### src/rtl/panel_io_core_if.sv
// ---------------------------------------------------------------------------
// panel_io_core_if
// Bundles the front-panel key and display signals that pass between the
// panel core and the board logic that uses it.
//   key             5  raw keys, active-low (UP, DOWN, LEFT, RIGHT, ENTER)
//   number         20  binary value to display
//   point_position  6  decimal-point mask, bit i = digit i
//   shank_position  6  blink mask, bit i = digit i
//   key_state      10  [4:0] debounced levels, [9:5] one-clk press pulses
//   dig             8  segments, active-low, [7] = dp
//   sel             6  digit select, active-low, sel[0] = rightmost digit
// master: the board side (drives keys and display data).
// slave:  the panel core.
// ---------------------------------------------------------------------------
interface panel_io_core_if;
    logic [4:0]  key;
    logic [19:0] number;
    logic [5:0]  point_position;
    logic [5:0]  shank_position;
    logic [9:0]  key_state;
    logic [7:0]  dig;
    logic [5:0]  sel;

    modport master (
        output key, number, point_position, shank_position,
        input  key_state, dig, sel
    );

    modport slave (
        input  key, number, point_position, shank_position,
        output key_state, dig, sel
    );
endinterface

### src/rtl/panel_io_core.sv
// ---------------------------------------------------------------------------
// panel_io_core
// Front-panel I/O for the signal-generator board: timebases, uptime
// counters, debounced navigation keys and a 6-digit multiplexed 7-segment
// display of a 20-bit value in decimal. Single clock domain; the divided
// clocks are outputs only.
// Ports:
//   clk               system clock (50 MHz)
//   rst_n             synchronous active-low reset
//   io                panel_io_core_if.slave (keys, display data, key_state,
//                     dig, sel)
//   clk_100k          100 kHz square wave, 50% duty
//   clk_1k            1 kHz square wave, 50% duty
//   tick_1k           one-clk strobe every SLOW_DIV cycles
//   system_time       ms since reset (wraps)
//   system_time_10ms  10 ms units since reset (wraps)
// ---------------------------------------------------------------------------
module panel_io_core #(
    parameter int FAST_DIV    = 500,
    parameter int SLOW_DIV    = 50000,
    parameter int DEBOUNCE_MS = 20,
    parameter int BLINK_MS    = 250
) (
    input  logic                 clk,
    input  logic                 rst_n,
    panel_io_core_if.slave       io,
    output logic                 clk_100k,
    output logic                 clk_1k,
    output logic                 tick_1k,
    output logic [31:0]          system_time,
    output logic [31:0]          system_time_10ms
);

    localparam int FAST_HALF = FAST_DIV / 2;
    localparam int FW        = $clog2(FAST_HALF);
    localparam int SW        = $clog2(SLOW_DIV);
    localparam int DW        = $clog2(DEBOUNCE_MS + 1);
    localparam int BW        = $clog2(BLINK_MS + 1);

    // ------------------------------------------------------------------
    // Timebases and uptime counters
    // ------------------------------------------------------------------
    logic [FW-1:0] fast_cnt;
    logic [SW-1:0] slow_cnt;
    logic [3:0]    tenth_cnt;
    logic          slow_mid;
    logic          slow_wrap;

    assign slow_mid  = (slow_cnt == SW'(SLOW_DIV / 2 - 1));
    assign slow_wrap = (slow_cnt == SW'(SLOW_DIV - 1));

    // NOTE: every register here is written with <= so that all flops sample
    // the same pre-edge values; blocking = would make results depend on
    // statement order within the block.
    always_ff @(posedge clk) begin
        if (!rst_n) begin
            fast_cnt <= '0;
            clk_100k <= 1'b0;
        end else if (fast_cnt == FW'(FAST_HALF - 1)) begin
            fast_cnt <= '0;
            clk_100k <= ~clk_100k;
        end else begin
            fast_cnt <= fast_cnt + FW'(1);
        end
    end

    // clk_1k rises half-way through the slow period and falls at its end,
    // together with the tick strobe and the uptime increments.
    always_ff @(posedge clk) begin
        if (!rst_n) begin
            slow_cnt         <= '0;
            clk_1k           <= 1'b0;
            tick_1k          <= 1'b0;
            tenth_cnt        <= '0;
            system_time      <= '0;
            system_time_10ms <= '0;
        end else begin
            tick_1k <= slow_wrap;
            if (slow_wrap) begin
                slow_cnt    <= '0;
                clk_1k      <= 1'b0;
                system_time <= system_time + 32'd1;
                if (tenth_cnt == 4'd9) begin
                    tenth_cnt        <= '0;
                    system_time_10ms <= system_time_10ms + 32'd1;
                end else begin
                    tenth_cnt <= tenth_cnt + 4'd1;
                end
            end else begin
                slow_cnt <= slow_cnt + SW'(1);
                if (slow_mid) clk_1k <= 1'b1;
            end
        end
    end

    // ------------------------------------------------------------------
    // Key synchroniser and debouncer
    // ------------------------------------------------------------------
    logic [4:0]    key_meta;
    logic [4:0]    key_sync;
    logic [4:0]    key_pressed;
    logic [4:0]    key_level;
    logic [4:0]    key_pulse;
    logic [DW-1:0] db_cnt [5];

    // Synchroniser resets to all-ones (keys released) so no phantom press
    // is seen while the raw inputs settle.
    always_ff @(posedge clk) begin
        if (!rst_n) begin
            key_meta <= 5'h1F;
            key_sync <= 5'h1F;
        end else begin
            key_meta <= io.key;
            key_sync <= key_meta;
        end
    end

    assign key_pressed = ~key_sync;

    always_ff @(posedge clk) begin
        if (!rst_n) begin
            key_level <= '0;
            key_pulse <= '0;
            // NOTE: db_cnt is five small counters, not a RAM, so clearing
            // it in reset is cheap and keeps a mid-run reset deterministic.
            for (int i = 0; i < 5; i++) db_cnt[i] <= '0;
        end else begin
            key_pulse <= '0;
            if (tick_1k) begin
                for (int i = 0; i < 5; i++) begin
                    if (key_pressed[i] == key_level[i]) begin
                        db_cnt[i] <= '0;
                    end else if (db_cnt[i] == DW'(DEBOUNCE_MS - 1)) begin
                        // This is the DEBOUNCE_MS-th differing sample.
                        db_cnt[i]    <= '0;
                        key_level[i] <= ~key_level[i];
                        key_pulse[i] <= ~key_level[i];
                    end else begin
                        db_cnt[i] <= db_cnt[i] + DW'(1);
                    end
                end
            end
        end
    end

    assign io.key_state = {key_pulse, key_level};

    // ------------------------------------------------------------------
    // Binary to BCD (sequential double-dabble, one bit per clk)
    // ------------------------------------------------------------------
    logic [19:0] number_sat;
    logic [19:0] conv_bin;
    logic [22:0] conv_bcd;
    logic [22:0] bcd_adj;
    logic [23:0] bcd_next;
    logic [4:0]  conv_cnt;
    logic        conv_busy;
    logic [23:0] disp_bcd;

    assign number_sat = (io.number > 20'd999999) ? 20'd999999 : io.number;

    // The top digit never exceeds 4 before the final shift (result <= 9),
    // so only digits 0..4 need the add-3 step and the working register
    // can stay 23 bits wide.
    // NOTE: bcd_adj gets a full default before the conditional updates so
    // no path leaves it unassigned and no latch is inferred.
    always_comb begin
        bcd_adj = conv_bcd;
        for (int i = 0; i < 5; i++) begin
            if (conv_bcd[4*i +: 4] >= 4'd5) bcd_adj[4*i +: 4] = conv_bcd[4*i +: 4] + 4'd3;
        end
        bcd_next = {bcd_adj, conv_bin[19]};
    end

    // A new tick restarts the conversion; with the 1 ms tick the 20-clk
    // conversion always finishes long before that.
    always_ff @(posedge clk) begin
        if (!rst_n) begin
            conv_bin  <= '0;
            conv_bcd  <= '0;
            conv_cnt  <= '0;
            conv_busy <= 1'b0;
            disp_bcd  <= '0;
        end else if (tick_1k) begin
            conv_bin  <= number_sat;
            conv_bcd  <= '0;
            conv_cnt  <= '0;
            conv_busy <= 1'b1;
        end else if (conv_busy) begin
            conv_bin <= {conv_bin[18:0], 1'b0};
            conv_bcd <= bcd_next[22:0];
            if (conv_cnt == 5'd19) begin
                conv_busy <= 1'b0;
                disp_bcd  <= bcd_next;
            end else begin
                conv_cnt <= conv_cnt + 5'd1;
            end
        end
    end

    // ------------------------------------------------------------------
    // Display scan and blink
    // ------------------------------------------------------------------
    logic [2:0]    scan_idx;
    logic [BW-1:0] blink_cnt;
    logic          blink_blank;
    logic [3:0]    cur_digit;
    logic [7:0]    seg;
    logic [7:0]    dig_q;
    logic [5:0]    sel_q;

    function automatic logic [7:0] seg_code(input logic [3:0] d);
        case (d)
            4'd0:    seg_code = 8'hC0;
            4'd1:    seg_code = 8'hF9;
            4'd2:    seg_code = 8'hA4;
            4'd3:    seg_code = 8'hB0;
            4'd4:    seg_code = 8'h99;
            4'd5:    seg_code = 8'h92;
            4'd6:    seg_code = 8'h82;
            4'd7:    seg_code = 8'hF8;
            4'd8:    seg_code = 8'h80;
            4'd9:    seg_code = 8'h90;
            default: seg_code = 8'hFF;
        endcase
    endfunction

    assign cur_digit = disp_bcd[{scan_idx, 2'b00} +: 4];

    always_comb begin
        seg = seg_code(cur_digit);
        if (io.point_position[scan_idx]) seg[7] = 1'b0;
        if (io.shank_position[scan_idx] && blink_blank) seg = 8'hFF;
    end

    always_ff @(posedge clk) begin
        if (!rst_n) begin
            scan_idx    <= '0;
            blink_cnt   <= '0;
            blink_blank <= 1'b0;
            dig_q       <= 8'hFF;
            sel_q       <= 6'h3F;
        end else if (tick_1k) begin
            dig_q    <= seg;
            sel_q    <= ~(6'b1 << scan_idx);
            scan_idx <= (scan_idx == 3'd5) ? 3'd0 : scan_idx + 3'd1;
            if (blink_cnt == BW'(BLINK_MS - 1)) begin
                blink_cnt   <= '0;
                blink_blank <= ~blink_blank;
            end else begin
                blink_cnt <= blink_cnt + BW'(1);
            end
        end
    end

    assign io.dig = dig_q;
    assign io.sel = sel_q;

endmodule

### src/flat_wrapper.sv
// flat-port wrapper written by rule: the top's interface ports become plain ports
module panel_io_core_flat 
#(
    parameter int FAST_DIV    = 500,
    parameter int SLOW_DIV    = 50000,
    parameter int DEBOUNCE_MS = 20,
    parameter int BLINK_MS    = 250
)
  (clk, rst_n, clk_100k, clk_1k, tick_1k, system_time, system_time_10ms, io_key, io_number, io_point_position, io_shank_position, io_key_state, io_dig, io_sel);
  panel_io_core_if io_i ();
  input  logic clk;
  input  logic rst_n;
  output logic clk_100k;
  output logic clk_1k;
  output logic tick_1k;
  output logic [31:0] system_time;
  output logic [31:0] system_time_10ms;
  input wire logic [$bits(io_i.key)-1:0] io_key;
  input wire logic [$bits(io_i.number)-1:0] io_number;
  input wire logic [$bits(io_i.point_position)-1:0] io_point_position;
  input wire logic [$bits(io_i.shank_position)-1:0] io_shank_position;
  output wire logic [$bits(io_i.key_state)-1:0] io_key_state;
  output wire logic [$bits(io_i.dig)-1:0] io_dig;
  output wire logic [$bits(io_i.sel)-1:0] io_sel;
  assign io_i.key = io_key;
  assign io_i.number = io_number;
  assign io_i.point_position = io_point_position;
  assign io_i.shank_position = io_shank_position;
  assign io_key_state = io_i.key_state;
  assign io_dig = io_i.dig;
  assign io_sel = io_i.sel;
  panel_io_core #(.FAST_DIV(FAST_DIV), .SLOW_DIV(SLOW_DIV), .DEBOUNCE_MS(DEBOUNCE_MS), .BLINK_MS(BLINK_MS)) u_core (.clk(clk), .rst_n(rst_n), .io(io_i), .clk_100k(clk_100k), .clk_1k(clk_1k), .tick_1k(tick_1k), .system_time(system_time), .system_time_10ms(system_time_10ms));
endmodule
### config.mk
export PLATFORM = ihp-sg13g2
export DESIGN_NAME = panel_io_core_flat
export DESIGN_NICKNAME = d
export VERILOG_FILES = /design/src/rtl/panel_io_core_if.sv /design/src/rtl/panel_io_core.sv /design/src/flat_wrapper.sv
export SDC_FILE = /design/constraint.sdc
export NUM_CORES = 1
export LEC_CHECK = 0
export ABC_AREA = 1
export BUFFER_PORTS_ARGS = -buffer_cell sg13g2_buf_1
export CORE_ASPECT_RATIO = 0.8
export CORE_MARGIN = 24
export CORE_UTILIZATION = 55
export DETAILED_ROUTE_END_ITERATION = 7
export PLACE_DENSITY_LB_ADDON = 0.15
export SLEW_MARGIN = 20
export SYNTH_ARGS = -nofsm -noshare
export SYNTH_HDL_FRONTEND = slang
export SYNTH_SLANG_ARGS = --single-unit
### constraint.sdc
create_clock -name clk -period 3.67 [get_ports clk]
set_input_delay 0.1835 -clock clk [delete_from_list [all_inputs] [get_ports clk]]
set_output_delay 0.1835 -clock clk [all_outputs]
set_load 0.01 [all_outputs]
==> results of run 1 <==
-- report_power, final --
group	switching (mW)	internal [mW]
registers	0.00659	3.52
logic	0.0755	0.0240
clock network	0.738	1.44
total	0.820	4.99
-- layout make-up --
cell class,count,area [um2]
fill,1804,11800
multi-input combinational,839,7530
tie,239,1730
timing repair buffer,185,1340
inverter,198,1090
sequential,239,11700
clock inverter,1,5.44
clock buffer,41,1660
-- metrics by stage --
stage	instances	cell area, um2
finish	1742	25100
global route	1742	25100
CTS	1742	25100
detailed placement	1700	23400
global placement	1700	23400
floorplan	1562	22400
-- logic make-up (layout without fill, tap and decap cells) --
| logic type | after synthesis | count (layout) | synth area share [%] |
|---|---|---|---|
| and+or+nand+nor | 539 | 539 | 22.0 |
| xor gates and xnor gates | 18 | 18 | 1.26 |
| DFF | 239 | 239 | 56.6 |
| buffers and inverters | 245 | 425 | 6.95 |
| other | 1 | 239 | 0.0351 |
| AOI/OAI and AO/OA | 282 | 282 | 13.1 |
-- worst min-delay path by stage --
stage	end	cells after the start
3_3_place_gp	u_core.key_sync[3]$_SDFF_PN1_	1
4_1_cts	u_core.key_meta[3]$_SDFF_PN1_	2
5_1_grt	u_core.key_meta[1]$_SDFF_PN1_	2
3_5_place_dp	u_core.key_pulse[2]$_SDFF_PP0_	1
6_report	u_core.key_meta[3]$_SDFF_PN1_	2
2_1_floorplan	u_core.key_pulse[2]$_SDFF_PP0_	1
-- worst register-to-register path: stages, from the launching register on --
cell	delay [ns]
dfrbpq_1	0.22
inv_2	0.04
nor2_1	0.09
nand2_1	0.08
nor2_2	0.07
nand3_1	0.26
nor2_2	0.15
nand2b_2	0.12
nor2_2	0.13
nand2_2	0.11
inv_4	0.04
nand2b_2	0.05
nor3_2	0.15
nand3_1	0.13
nand2_1	0.06
nor2b_1	0.04
-- sequential cells by signal (all words and copies together), names as in the netlist, 16 cells and up --
register                 flops
u_core.db_cnt               25
u_core.slow_cnt             16
u_core.conv_bin             20
u_core.conv_bcd             23
u_core.system_time          32
u_core.system_time_10ms     32
u_core.disp_bcd             24
-- synth_stat cells (17+ instances only) --
cell type,n
dfrbpq_1,239
inv_1,195
nor2_1,174
a21oi_1,133
nand2_1,133
nor3_1,98
o21ai_1,83
a22oi_1,49
buf_1,45
nand3_1,29
nand4_1,18
nand2b_1,17
xnor2_1,17
-- per-layer routing --
layer	share of wire, %	up-vias	track usage (%)	routed length (um)
Metal2	53	4161	20.4	19900
Metal3	45	155	13.8	16700
Metal1	-	5147	-	-
Metal5	0	-	0	0
Metal4	2.1	0	0	784
==> results.md, run 1 <==
* Routed wire length at 37400 um
* I/O pin total at 130
* Layout cell share with drive strength beyond 1 at 4.19%
* Cell taking the most area after synthesis: dfrbpq_1
* Worst slack, placed at 1.81 ns
* Skew-Pair Late Insertion Delay at 0.29 ns
* N_diodes at 0
* Max-cap check violation count at 0
* Peak supply drop at 5.70 mV
* CTS Sinks at 239
* Max-fanout violation count at 0
* Flop-to-flop setup slack at 1.80 ns
* CP startpoint kind: flip-flop
* Pin count of the biggest net entering global routing at 9
* Seq cells post-synth at 239
* Worst setup endpoint: u_core.system_time_10ms[28]$_SDFFE_PN0P_
* Sequential share of the synthesized area at 56.6%
* Clock root buffer: buf_8
* Top-area cell type share of the netlist area at 56.6%
* Cell count after synthesis at 1324
* Period utilization at 51.0%
* Final setup fails at 0
* Antenna viol nets, final at 0
* Crit-path slowest cell: nand3_1
* Crit path time final at 1.87 ns
* Outcome: completed
* Worst min path class: in -> reg
* Initial antenna violation count at 0
* Worst setup margin at 1.80 ns
* Hold_ws at 0.0481 ns
* Area delta synth->final at 21.2%
* R2r startpoint: u_core.slow_cnt[14]$_SDFF_PP0_
* CTS Buf Count at 39
* Power per Cell Area at 232 mW/mm2
* Die area at 0.0586 mm2
* Cell mode on critical path: nor2_2
* GRT Residual Overflow at 0
* Post-layout util at 68.1%
* Crit path DAT at 2.04 ns
* Mean Syn Cell Area at 15.6 um2
* Via count of the first global-routing pass at 9653
* Avg WL per Cell at 21.5 um
* Worst-margin pin slew at 0.366 ns
* Leak Pwr at 850 nW
* CTS H-Tree Depth at 3
* First-pass GRT wire length at 59400 um
* CP Depth at 15
* CTS tree: built
* Die height at 221 um
* Yosys warns at 1
* Prevailing post-synth register cell: dfrbpq_1
* Fmax at 0.534 GHz
* Synth unique cells at 32
* DRC at 0
* Tap cells at 0
* # rows at 45
* Post-Syn Area at 0.0207 mm2
* Dpl hpwl at 29500 um
* Core Area at 0.0368 mm2
* Initial Utilization at 56.2%
* Reg clk slew, reported paths at 0.03 ns
* Buffers & Inverters on Critical Path at 2
* R2r endpoint: u_core.system_time_10ms[28]$_SDFFE_PN0P_
* Pins Over Slew Limit at 0
* Most frequent cells in the layout: 239 x dfrbpq_1, 239 x tiehi, 196 x inv_1
* Skew final at 0.00593 ns
* Setup_tns at 0 ns
* Drt pass-1 iters at 5
* DR vias/cell at 5.43
* Cts repair resizes at 0
* Die Wd at 265 um
* CP startpoint: u_core.slow_cnt[14]$_SDFF_PP0_
* HP Start: io_key[3]
* Port Buffer Count at 129
* Worst path cell trace: inv_2 > nor2_1 > nand2_1 > nor2_2 > nand3_1 > nor2_2 > nand2b_2 > nor2_2 > nand2_2 > inv_4 > nand2b_2 > nor3_2 > nand3_1 > nand2_1 > nor2b_1
* R2r worst-path depth at 15
* Hold Fails Final Rpt at 0
* RSZ-0062 raised after global routing: false
* Power, Total at 5.81 mW
* Delay-heaviest family, CP: simple AND/OR/NAND/NOR gates
* Drt initial violations at 457
* Post-layout nets at 1780
* Crit. End Element: flip-flop
* Routability cong. at 0.540
* CP Class: reg -> reg
* Critical Path RT at 3.84 ns
* Vias at 9463
* # hold bufs at CTS at 0
* Crit path largest cell delay at 0.26 ns
* GRT Total Usage at 8.37%
* Relative slew slack at 85.4%
* Setup Fix Bufs, Post-CTS at 0
* Most area-consuming cells after synthesis: dfrbpq_1 57%, nor2_1 6.1%, a21oi_1 5.8%
* Crit-path max FO at 5
* Bufs on Longest Clock Path at 3
Note: power is estimated with default switching activity, not from simulation.
==> inputs of run 2 (changes only) <==
- ABC_AREA: 1 -> 0
- clock period: 3.67 -> 2 ns (I/O delays scaled with it)
==> run 2 against run 1 <==
Synthesized cell count fell by 1.1%. Largest power group unchanged. First-iteration DRC count up 0.44%. Area after synthesis rose by 5.6%. Fmax grew 6.3%. Flip-flop and latch count did not move. Via count decreased by 1.6%. Clock-buffer cell count unchanged. Sequential power is 83% higher. Non-clock buffer count increased by 42. Register-to-register slack lost 1.6 ns. Critical path type unchanged. Combinational power up 84%.
==> results.md, run 2 <==
* Relative slew slack at 83.7% (-1.7 points)
* Metal2 GRT Util at 19.6% (-0.75 points)
* Die Wd at 271 um (+2.2%)
* Reg clk slew, reported paths at 0.03 ns (about the same)
* R2r startpoint: u_core.slow_cnt[8]$_SDFF_PP0_
* GRT Residual Overflow at 0 (unchanged)
* Area taken by multi-input logic gates at 0.00908 mm2 (+21%)
* Tap cells at 0 (unchanged)
* Total placed cells including tap cells at 1651 (-2.9%)
* Post-layout nets at 1750 (-1.7%)
* Crit path time final at 1.76 ns (-0.111 ns)
* Fmax at 0.568 GHz (+6.3%)
* GRT Total Usage at 7.94% (-0.43 points)
* Drt pass-1 iters at 4 (-1)
* Area delta synth->final at 20.2%
* Setup_tns at 0 ns (unchanged)
* Worst setup margin at 0.240 ns (-1.56 ns)
* Pins Over Slew Limit at 0 (unchanged)
* Regs by FF count: u_core.system_time: 32 flops, u_core.system_time_10ms: 32 flops, u_core.db_cnt: 25 flops
* Seq cells post-synth at 239 (unchanged)
* CP startpoint kind: flip-flop
* Die height at 226 um (+2.1%)
* Sequential share of the synthesized area at 53.6% (-3.0 points)
* DR vias/cell at 5.44 (+0.11%)
* Core Area at 0.0387 mm2 (+5.2%)
* N_diodes at 0 (unchanged)
* Initial Utilization at 56.4% (+0.21 points)
* Prevailing post-synth register cell: dfrbpq_1
* Global route hottest layer: Metal2
* Filler cells at 1845 (+2.3%)
* Vias at 9310 (-1.6%)
* Crit-path max FO at 8 (+3)
* Most area-consuming cells after synthesis: dfrbpq_1 54%, nor2_1 7.6%, xor2_1 4.1%
* CTS H-Tree Depth at 3 (unchanged)
* Dpl hpwl at 28800 um (-2.4%)
* Power per Cell Area at 406 mW/mm2 (+75%)
* Avg WL per Cell at 21.8 um (+1.6%)
* Crit path DAT at 1.93 ns (-0.11 ns)
* Worst path cell trace: and2_1 > nand3_1 > or4_1 > nor4_2 > nand4_1 > xor2_1 > nor2_2
* Pin count of the biggest net entering global routing at 9 (unchanged)
* GR Util Metal3 at 12.7% (-1.1 points)
* Most frequent cells in the layout: 239 x dfrbpq_1, 239 x tiehi, 229 x nor2_1
* Worst slack, placed at 0.228 ns (-1.59 ns)
* Clock root buffer: buf_8
* Post-Syn Area at 0.0218 mm2 (+5.6%)
* Worst-margin pin slew at 0.410 ns (+0.0436 ns)
* Routability cong. at 0.515 (-4.7%)
* Drt initial violations at 459 (+0.44%)
* Reg area at 0.0117 mm2 (unchanged)
* Crit. End Element: flip-flop
* Skew-Pair Late Insertion Delay at 0.29 ns (about the same)
* Peak supply drop at 10.9 mV (+91%)
* Crit path largest cell delay at 0.38 ns (+0.12 ns)
* First-pass GRT wire length at 59300 um (-0.11%)
* RSZ-0062 raised after global routing: false
* Cell taking the most area after synthesis: dfrbpq_1
* Die area at 0.0612 mm2 (+4.4%)
* DRC at 0 (unchanged)
* # rows at 46 (+2.2%)
* CP startpoint: u_core.slow_cnt[8]$_SDFF_PP0_
* Hold Fails Final Rpt at 0 (unchanged)
* Yosys warns at 1 (unchanged)
* Critical Path RT at 2.17 ns (-1.67 ns)
* Cts repair resizes at 0 (unchanged)
* CTS Sinks at 239 (unchanged)
* Final setup fails at 0 (unchanged)
* CP Class: reg -> reg
* HP Start: io_number[11]
* Power, Total at 10.7 mW (+84%)
* # hold bufs at CTS at 19 (+19)
* Bufs on Longest Clock Path at 3 (unchanged)
* Metal4 usage at 0.169% (+0.17 points)
* Commonest cells post-synth: 239 x dfrbpq_1, 229 x nor2_1, 97 x buf_1, 95 x nand2_1, 88 x o21ai_1
* Via count of the first global-routing pass at 9593 (-0.62%)
* Skew final at 0.00651 ns (+0.000582 ns)
* Synth unique cells at 35 (+9.4%)
* Antenna viol nets, final at 0 (unchanged)
* Top-area cell type share of the netlist area at 53.6% (-3.0 points)
* Fin cells at 1712 (-1.7%)
* I/O pin total at 130 (unchanged)
* Period utilization at 88.0% (+37 points)
* Leak Pwr at 920 nW (+8.3%)
* CTS tree: built
* Port Buffer Count at 129 (unchanged)
* Most frequent cell after synthesis: dfrbpq_1
* CTS Buf Count at 39 (unchanged)
* Cell count after synthesis at 1310 (-1.1%)
* Max-cap check violation count at 0 (unchanged)
* Worst min path class: in -> reg
* Layout cell share with drive strength beyond 1 at 3.10% (-1.1 points)
* Outcome: completed
* Max-fanout violation count at 0 (unchanged)
* Mean Syn Cell Area at 16.7 um2 (+6.7%)
* Initial antenna violation count at 0 (unchanged)
* Crit-path slowest cell: nor4_2
* Setup Fix Bufs, Post-CTS at 0 (unchanged)
* Routed wire length at 37400 um (-0.12%)
## run 2: cells by family after synthesis
family	synth area share, %
flops	53.6
other cells	0.0332
xor+xnor	7.71
mux	1.93
compound gates	9.52
buf+inv	4.77
simple gates	22.4
## run 2: routing by layer
layer / wire [um] / vias to the layer above / part of all wire [%]
Metal1: - / 5120 / -
Metal2: 20800 / 4088 / 56
Metal3: 15900 / 102 / 43
Metal4: 648 / 0 / 1.7
Metal5: 0 / - / 0
## run 2: stage by stage
stage               utilization, %  area [um2]  hold WS, ns
finish                        67.8       26200       0.0298
global route                  67.8       26200       0.0138
CTS                           67.8       26200      0.00512
detailed placement            62.7       24300        0.259
global placement              62.7       24300        0.254
floorplan                        -       23600        0.197
## run 2: cell type report
cell class / count / area share [%]
Sequential cell: 239 / 44.6
Multi-Input combinational cell: 922 / 34.6
Timing Repair Buffer: 227 / 6.94
Tie cell: 239 / 6.61
Clock buffer: 41 / 6.34
Inverter: 43 / 0.892
Clock inverter: 1 / 0.0207
## run 2: worst paths after layout
path,to,slack [ns],depth (start not counted)
setup / recovery,u_core.system_time_10ms[31]$_SDFFE_PN0P_,0.24,7
hold / removal,u_core.conv_bin[11]$_SDFFE_PN0P_,0.03,3
hold reg to reg,u_core.key_sync[3]$_SDFF_PN1_,0.27,1
setup reg to reg,u_core.system_time_10ms[31]$_SDFFE_PN0P_,0.24,7
## run 2: critical path: cells and delay by family, from the launching register on
kind | cells | cell delay [ns]
xor gates and xnor gates | 1 | 0.14
and+or+nand+nor | 6 | 1.27
DFF | 1 | 0.22
## run 2: power breakdown
group	internal (mW)	switching (mW)
logic	0.0576	0.125
registers	6.44	0.0101
clock network	2.65	1.38
==> inputs of run 3 (changes only) <==
- CAP_MARGIN: default -> 10
- CORE_UTILIZATION: 55 -> 59
==> run 3 against run 2 <==
Final area shrank 0.11%. Wire length grew 4.1%. Non-clock buffer count shrank 2. Final cell count shrank 0.12%. Setup slack gained 0.058 ns. Hold slack lost 0.0044 ns. Clock power is essentially flat. Die area shrank 5.5%. Critical path type unchanged.
==> results.md, run 3 (synthesized netlist as in run 2, its figures left out) <==
* Layout cell share with drive strength beyond 1 at 3.33% (+0.24 points)
* Skew-Pair Late Insertion Delay at 0.29 ns (about the same)
* # hold bufs at CTS at 16 (-3)
* Crit. End Element: flip-flop
* Filler cells at 1548 (-16%)
* Metal2 GRT Util at 22.5% (+2.9 points)
* Crit path largest cell delay at 0.35 ns (-0.03 ns)
* Metal4 usage at 0.0451% (-0.12 points)
* Avg WL per Cell at 22.7 um (+4.2%)
* Worst min path class: in -> reg
* Outcome: completed
* R2r worst-path depth at 7 (unchanged)
* Crit-path slowest cell: nor4_2
* I/O pin total at 130 (unchanged)
* Crit path time final at 1.70 ns (-0.0576 ns)
* Area delta synth->final at 20.1%
* R2r startpoint: u_core.tenth_cnt[0]$_SDFFE_PN0P_
* CTS H-Tree Depth at 3 (unchanged)
* CTS Buf Count at 39 (unchanged)
* Area after DPL at 0.0243 mm2 (about the same)
* Cell mode on critical path: nand4_1
* N_diodes at 0 (unchanged)
* Dpl hpwl at 29700 um (+3.1%)
* Period utilization at 85.1% (-2.9 points)
* Via count of the first global-routing pass at 9475 (-1.2%)
* Routed wire length at 38900 um (+4.1%)
* Drt pass-1 iters at 5 (+1)
* Metal4 Routed Length at 819 um (+26%)
* Leak Pwr at 748 nW (-19%)
* Die area at 0.0579 mm2 (-5.5%)
* Crit-path max FO at 7 (-1)
* Routability cong. at 0.528 (+2.6%)
* Peak supply drop at 8.30 mV (-24%)
* HP Start: io_number[15]
* GRT Total Usage at 8.79% (+0.85 points)
* Die Wd at 263 um (-2.8%)
* Worst Hold End: u_core.conv_bin[15]$_SDFFE_PN0P_
* Hold Fails Final Rpt at 0 (unchanged)
* Max-cap check violation count at 0 (unchanged)
* DRC at 0 (unchanged)
* CP startpoint kind: flip-flop
* Skew final at 0.00900 ns (+0.00250 ns)
* DR vias/cell at 5.57 (+2.5%)
* Worst-margin pin slew at 0.470 ns (+0.0607 ns)
* Core Area at 0.0358 mm2 (-7.6%)
* Setup_tns at 0 ns (unchanged)
* Final setup fails at 0 (unchanged)
* First-pass GRT wire length at 61300 um (+3.4%)
* Delay-heaviest family, CP: simple AND/OR/NAND/NOR gates
* Post-layout nets at 1748 (-0.11%)
* Post-layout util at 73.3% (+5.5 points)
* CP Class: reg -> reg
* Relative slew slack at 81.2% (-2.4 points)
* Global route hottest layer: Metal2
* Crit path DAT at 1.87 ns (-0.06 ns)
* CTS Sinks at 239 (unchanged)
* Die height at 220 um (-2.7%)
* CTS tree: built
* Clock root buffer: buf_8
* Most frequent cells in the layout: 239 x dfrbpq_1, 239 x tiehi, 229 x nor2_1
* Power, Total at 10.7 mW (about the same)
* Max-fanout violation count at 0 (unchanged)
* GRT Residual Overflow at 0 (unchanged)
* Port Buffer Count at 129 (unchanged)
* Setup Fix Bufs, Post-CTS at 0 (unchanged)
* Critical Path RT at 2.17 ns (about the same)
* Reg area at 0.0117 mm2 (unchanged)
* Fmax at 0.587 GHz (+3.4%)
* Bufs on Longest Clock Path at 3 (unchanged)
* Antenna viol nets, final at 0 (unchanged)
* Reg clk slew, reported paths at 0.02 ns (about the same)
* Buffers & Inverters on Critical Path at 0 (unchanged)
* Hold depth at 3 (unchanged)
* Cts repair resizes at 0 (unchanged)
* DR WL Metal3 at 16300 um (+2.4%)
* Area taken by multi-input logic gates at 0.00908 mm2 (unchanged)
* Worst path cell trace: nor2b_2 > nand4_1 > or4_1 > nor4_2 > nand4_1 > xor2_1 > nor2_2
* Pins Over Slew Limit at 0 (unchanged)
* Pin count of the biggest net entering global routing at 9 (unchanged)
* Power per Cell Area at 407 mW/mm2 (about the same)
* Vias at 9529 (+2.4%)
* GR Util Metal3 at 13.6% (+0.87 points)
* # rows at 44 (-4.3%)
* Drt initial violations at 416 (-9.4%)
* Regs by FF count: u_core.system_time: 32 flops, u_core.system_time_10ms: 32 flops, u_core.db_cnt: 25 flops
* Design area at 0.0262 mm2 (-0.11%)
* Metal2 WL at 21800 um (+4.7%)
* Initial Utilization at 61.0% (+4.7 points)
* Flop-to-flop setup slack at 0.30 ns (+0.06 ns)
* R2r endpoint: u_core.system_time_10ms[27]$_SDFFE_PN0P_
* Tap cells at 0 (unchanged)
* RSZ-0062 raised after global routing: false
* Initial antenna violation count at 0 (unchanged)
==> run 3: changes by cell type in the layout (fill, tap and decap cells not counted) <==
cell           delta
buf_2             +3
dlygate4sd3_1     -3
buf_4             +1
buf_1             -3
==> run 3: layout make-up <==
type / instances / area share (%)
flip-flops and latches: 239 / 44.7
multi-input cells: 922 / 34.6
repair buffers: 225 / 6.84
tie cells: 239 / 6.62
clock buffers: 41 / 6.35
inverters: 43 / 0.893
clock inverters: 1 / 0.0208
==> run 3: stage by stage <==
step	setup slack, ns	hold WS, ns	std cells
after global placement	0.362	0.255	1652
after CTS	0.293	0.00684	1710
final	0.297	0.0254	1710
after global routing	0.155	0.0148	1710
after floorplan	0.477	0.197	1548
after detailed placement	0.256	0.259	1652
==> run 3: worst max path at each step <==
stage                                           from                                        to  slack (ns)  depth (start not counted)
finish              u_core.tenth_cnt[0]$_SDFFE_PN0P_  u_core.system_time_10ms[27]$_SDFFE_PN0P_        0.30                          7
global route        u_core.tenth_cnt[0]$_SDFFE_PN0P_  u_core.system_time_10ms[25]$_SDFFE_PN0P_        0.16                          8
CTS                 u_core.tenth_cnt[0]$_SDFFE_PN0P_  u_core.system_time_10ms[25]$_SDFFE_PN0P_        0.29                          8
detailed placement                             rst_n             u_core.io.dig[0]$_SDFFE_PN1P_        0.26                          7
global placement    u_core.tenth_cnt[0]$_SDFFE_PN0P_  u_core.system_time_10ms[25]$_SDFFE_PN0P_        0.36                          8
floorplan              u_core.slow_cnt[7]$_SDFF_PP0_  u_core.system_time_10ms[31]$_SDFFE_PN0P_        0.48                         10
==> run 3: per-layer routing <==
layer	up-vias	part of all wire, %
Metal1	5130	-
Metal2	4240	56
Metal3	159	42
Metal4	0	2.1
Metal5	-	0
==> run 3: where the power goes <==
group / internal (mW) / switching, mW / total [mW]
clock network: 2.65 / 1.38 / 4.03
logic: 0.0550 / 0.128 / 0.183
registers: 6.44 / 0.0105 / 6.45
total: 9.14 / 1.52 / 10.7
==> run 3: tightest hold or removal path, cell delays in order <==
cell	delay, ns
buf_1	0.07
nand3_1	0.05
a21oi_1	0.06
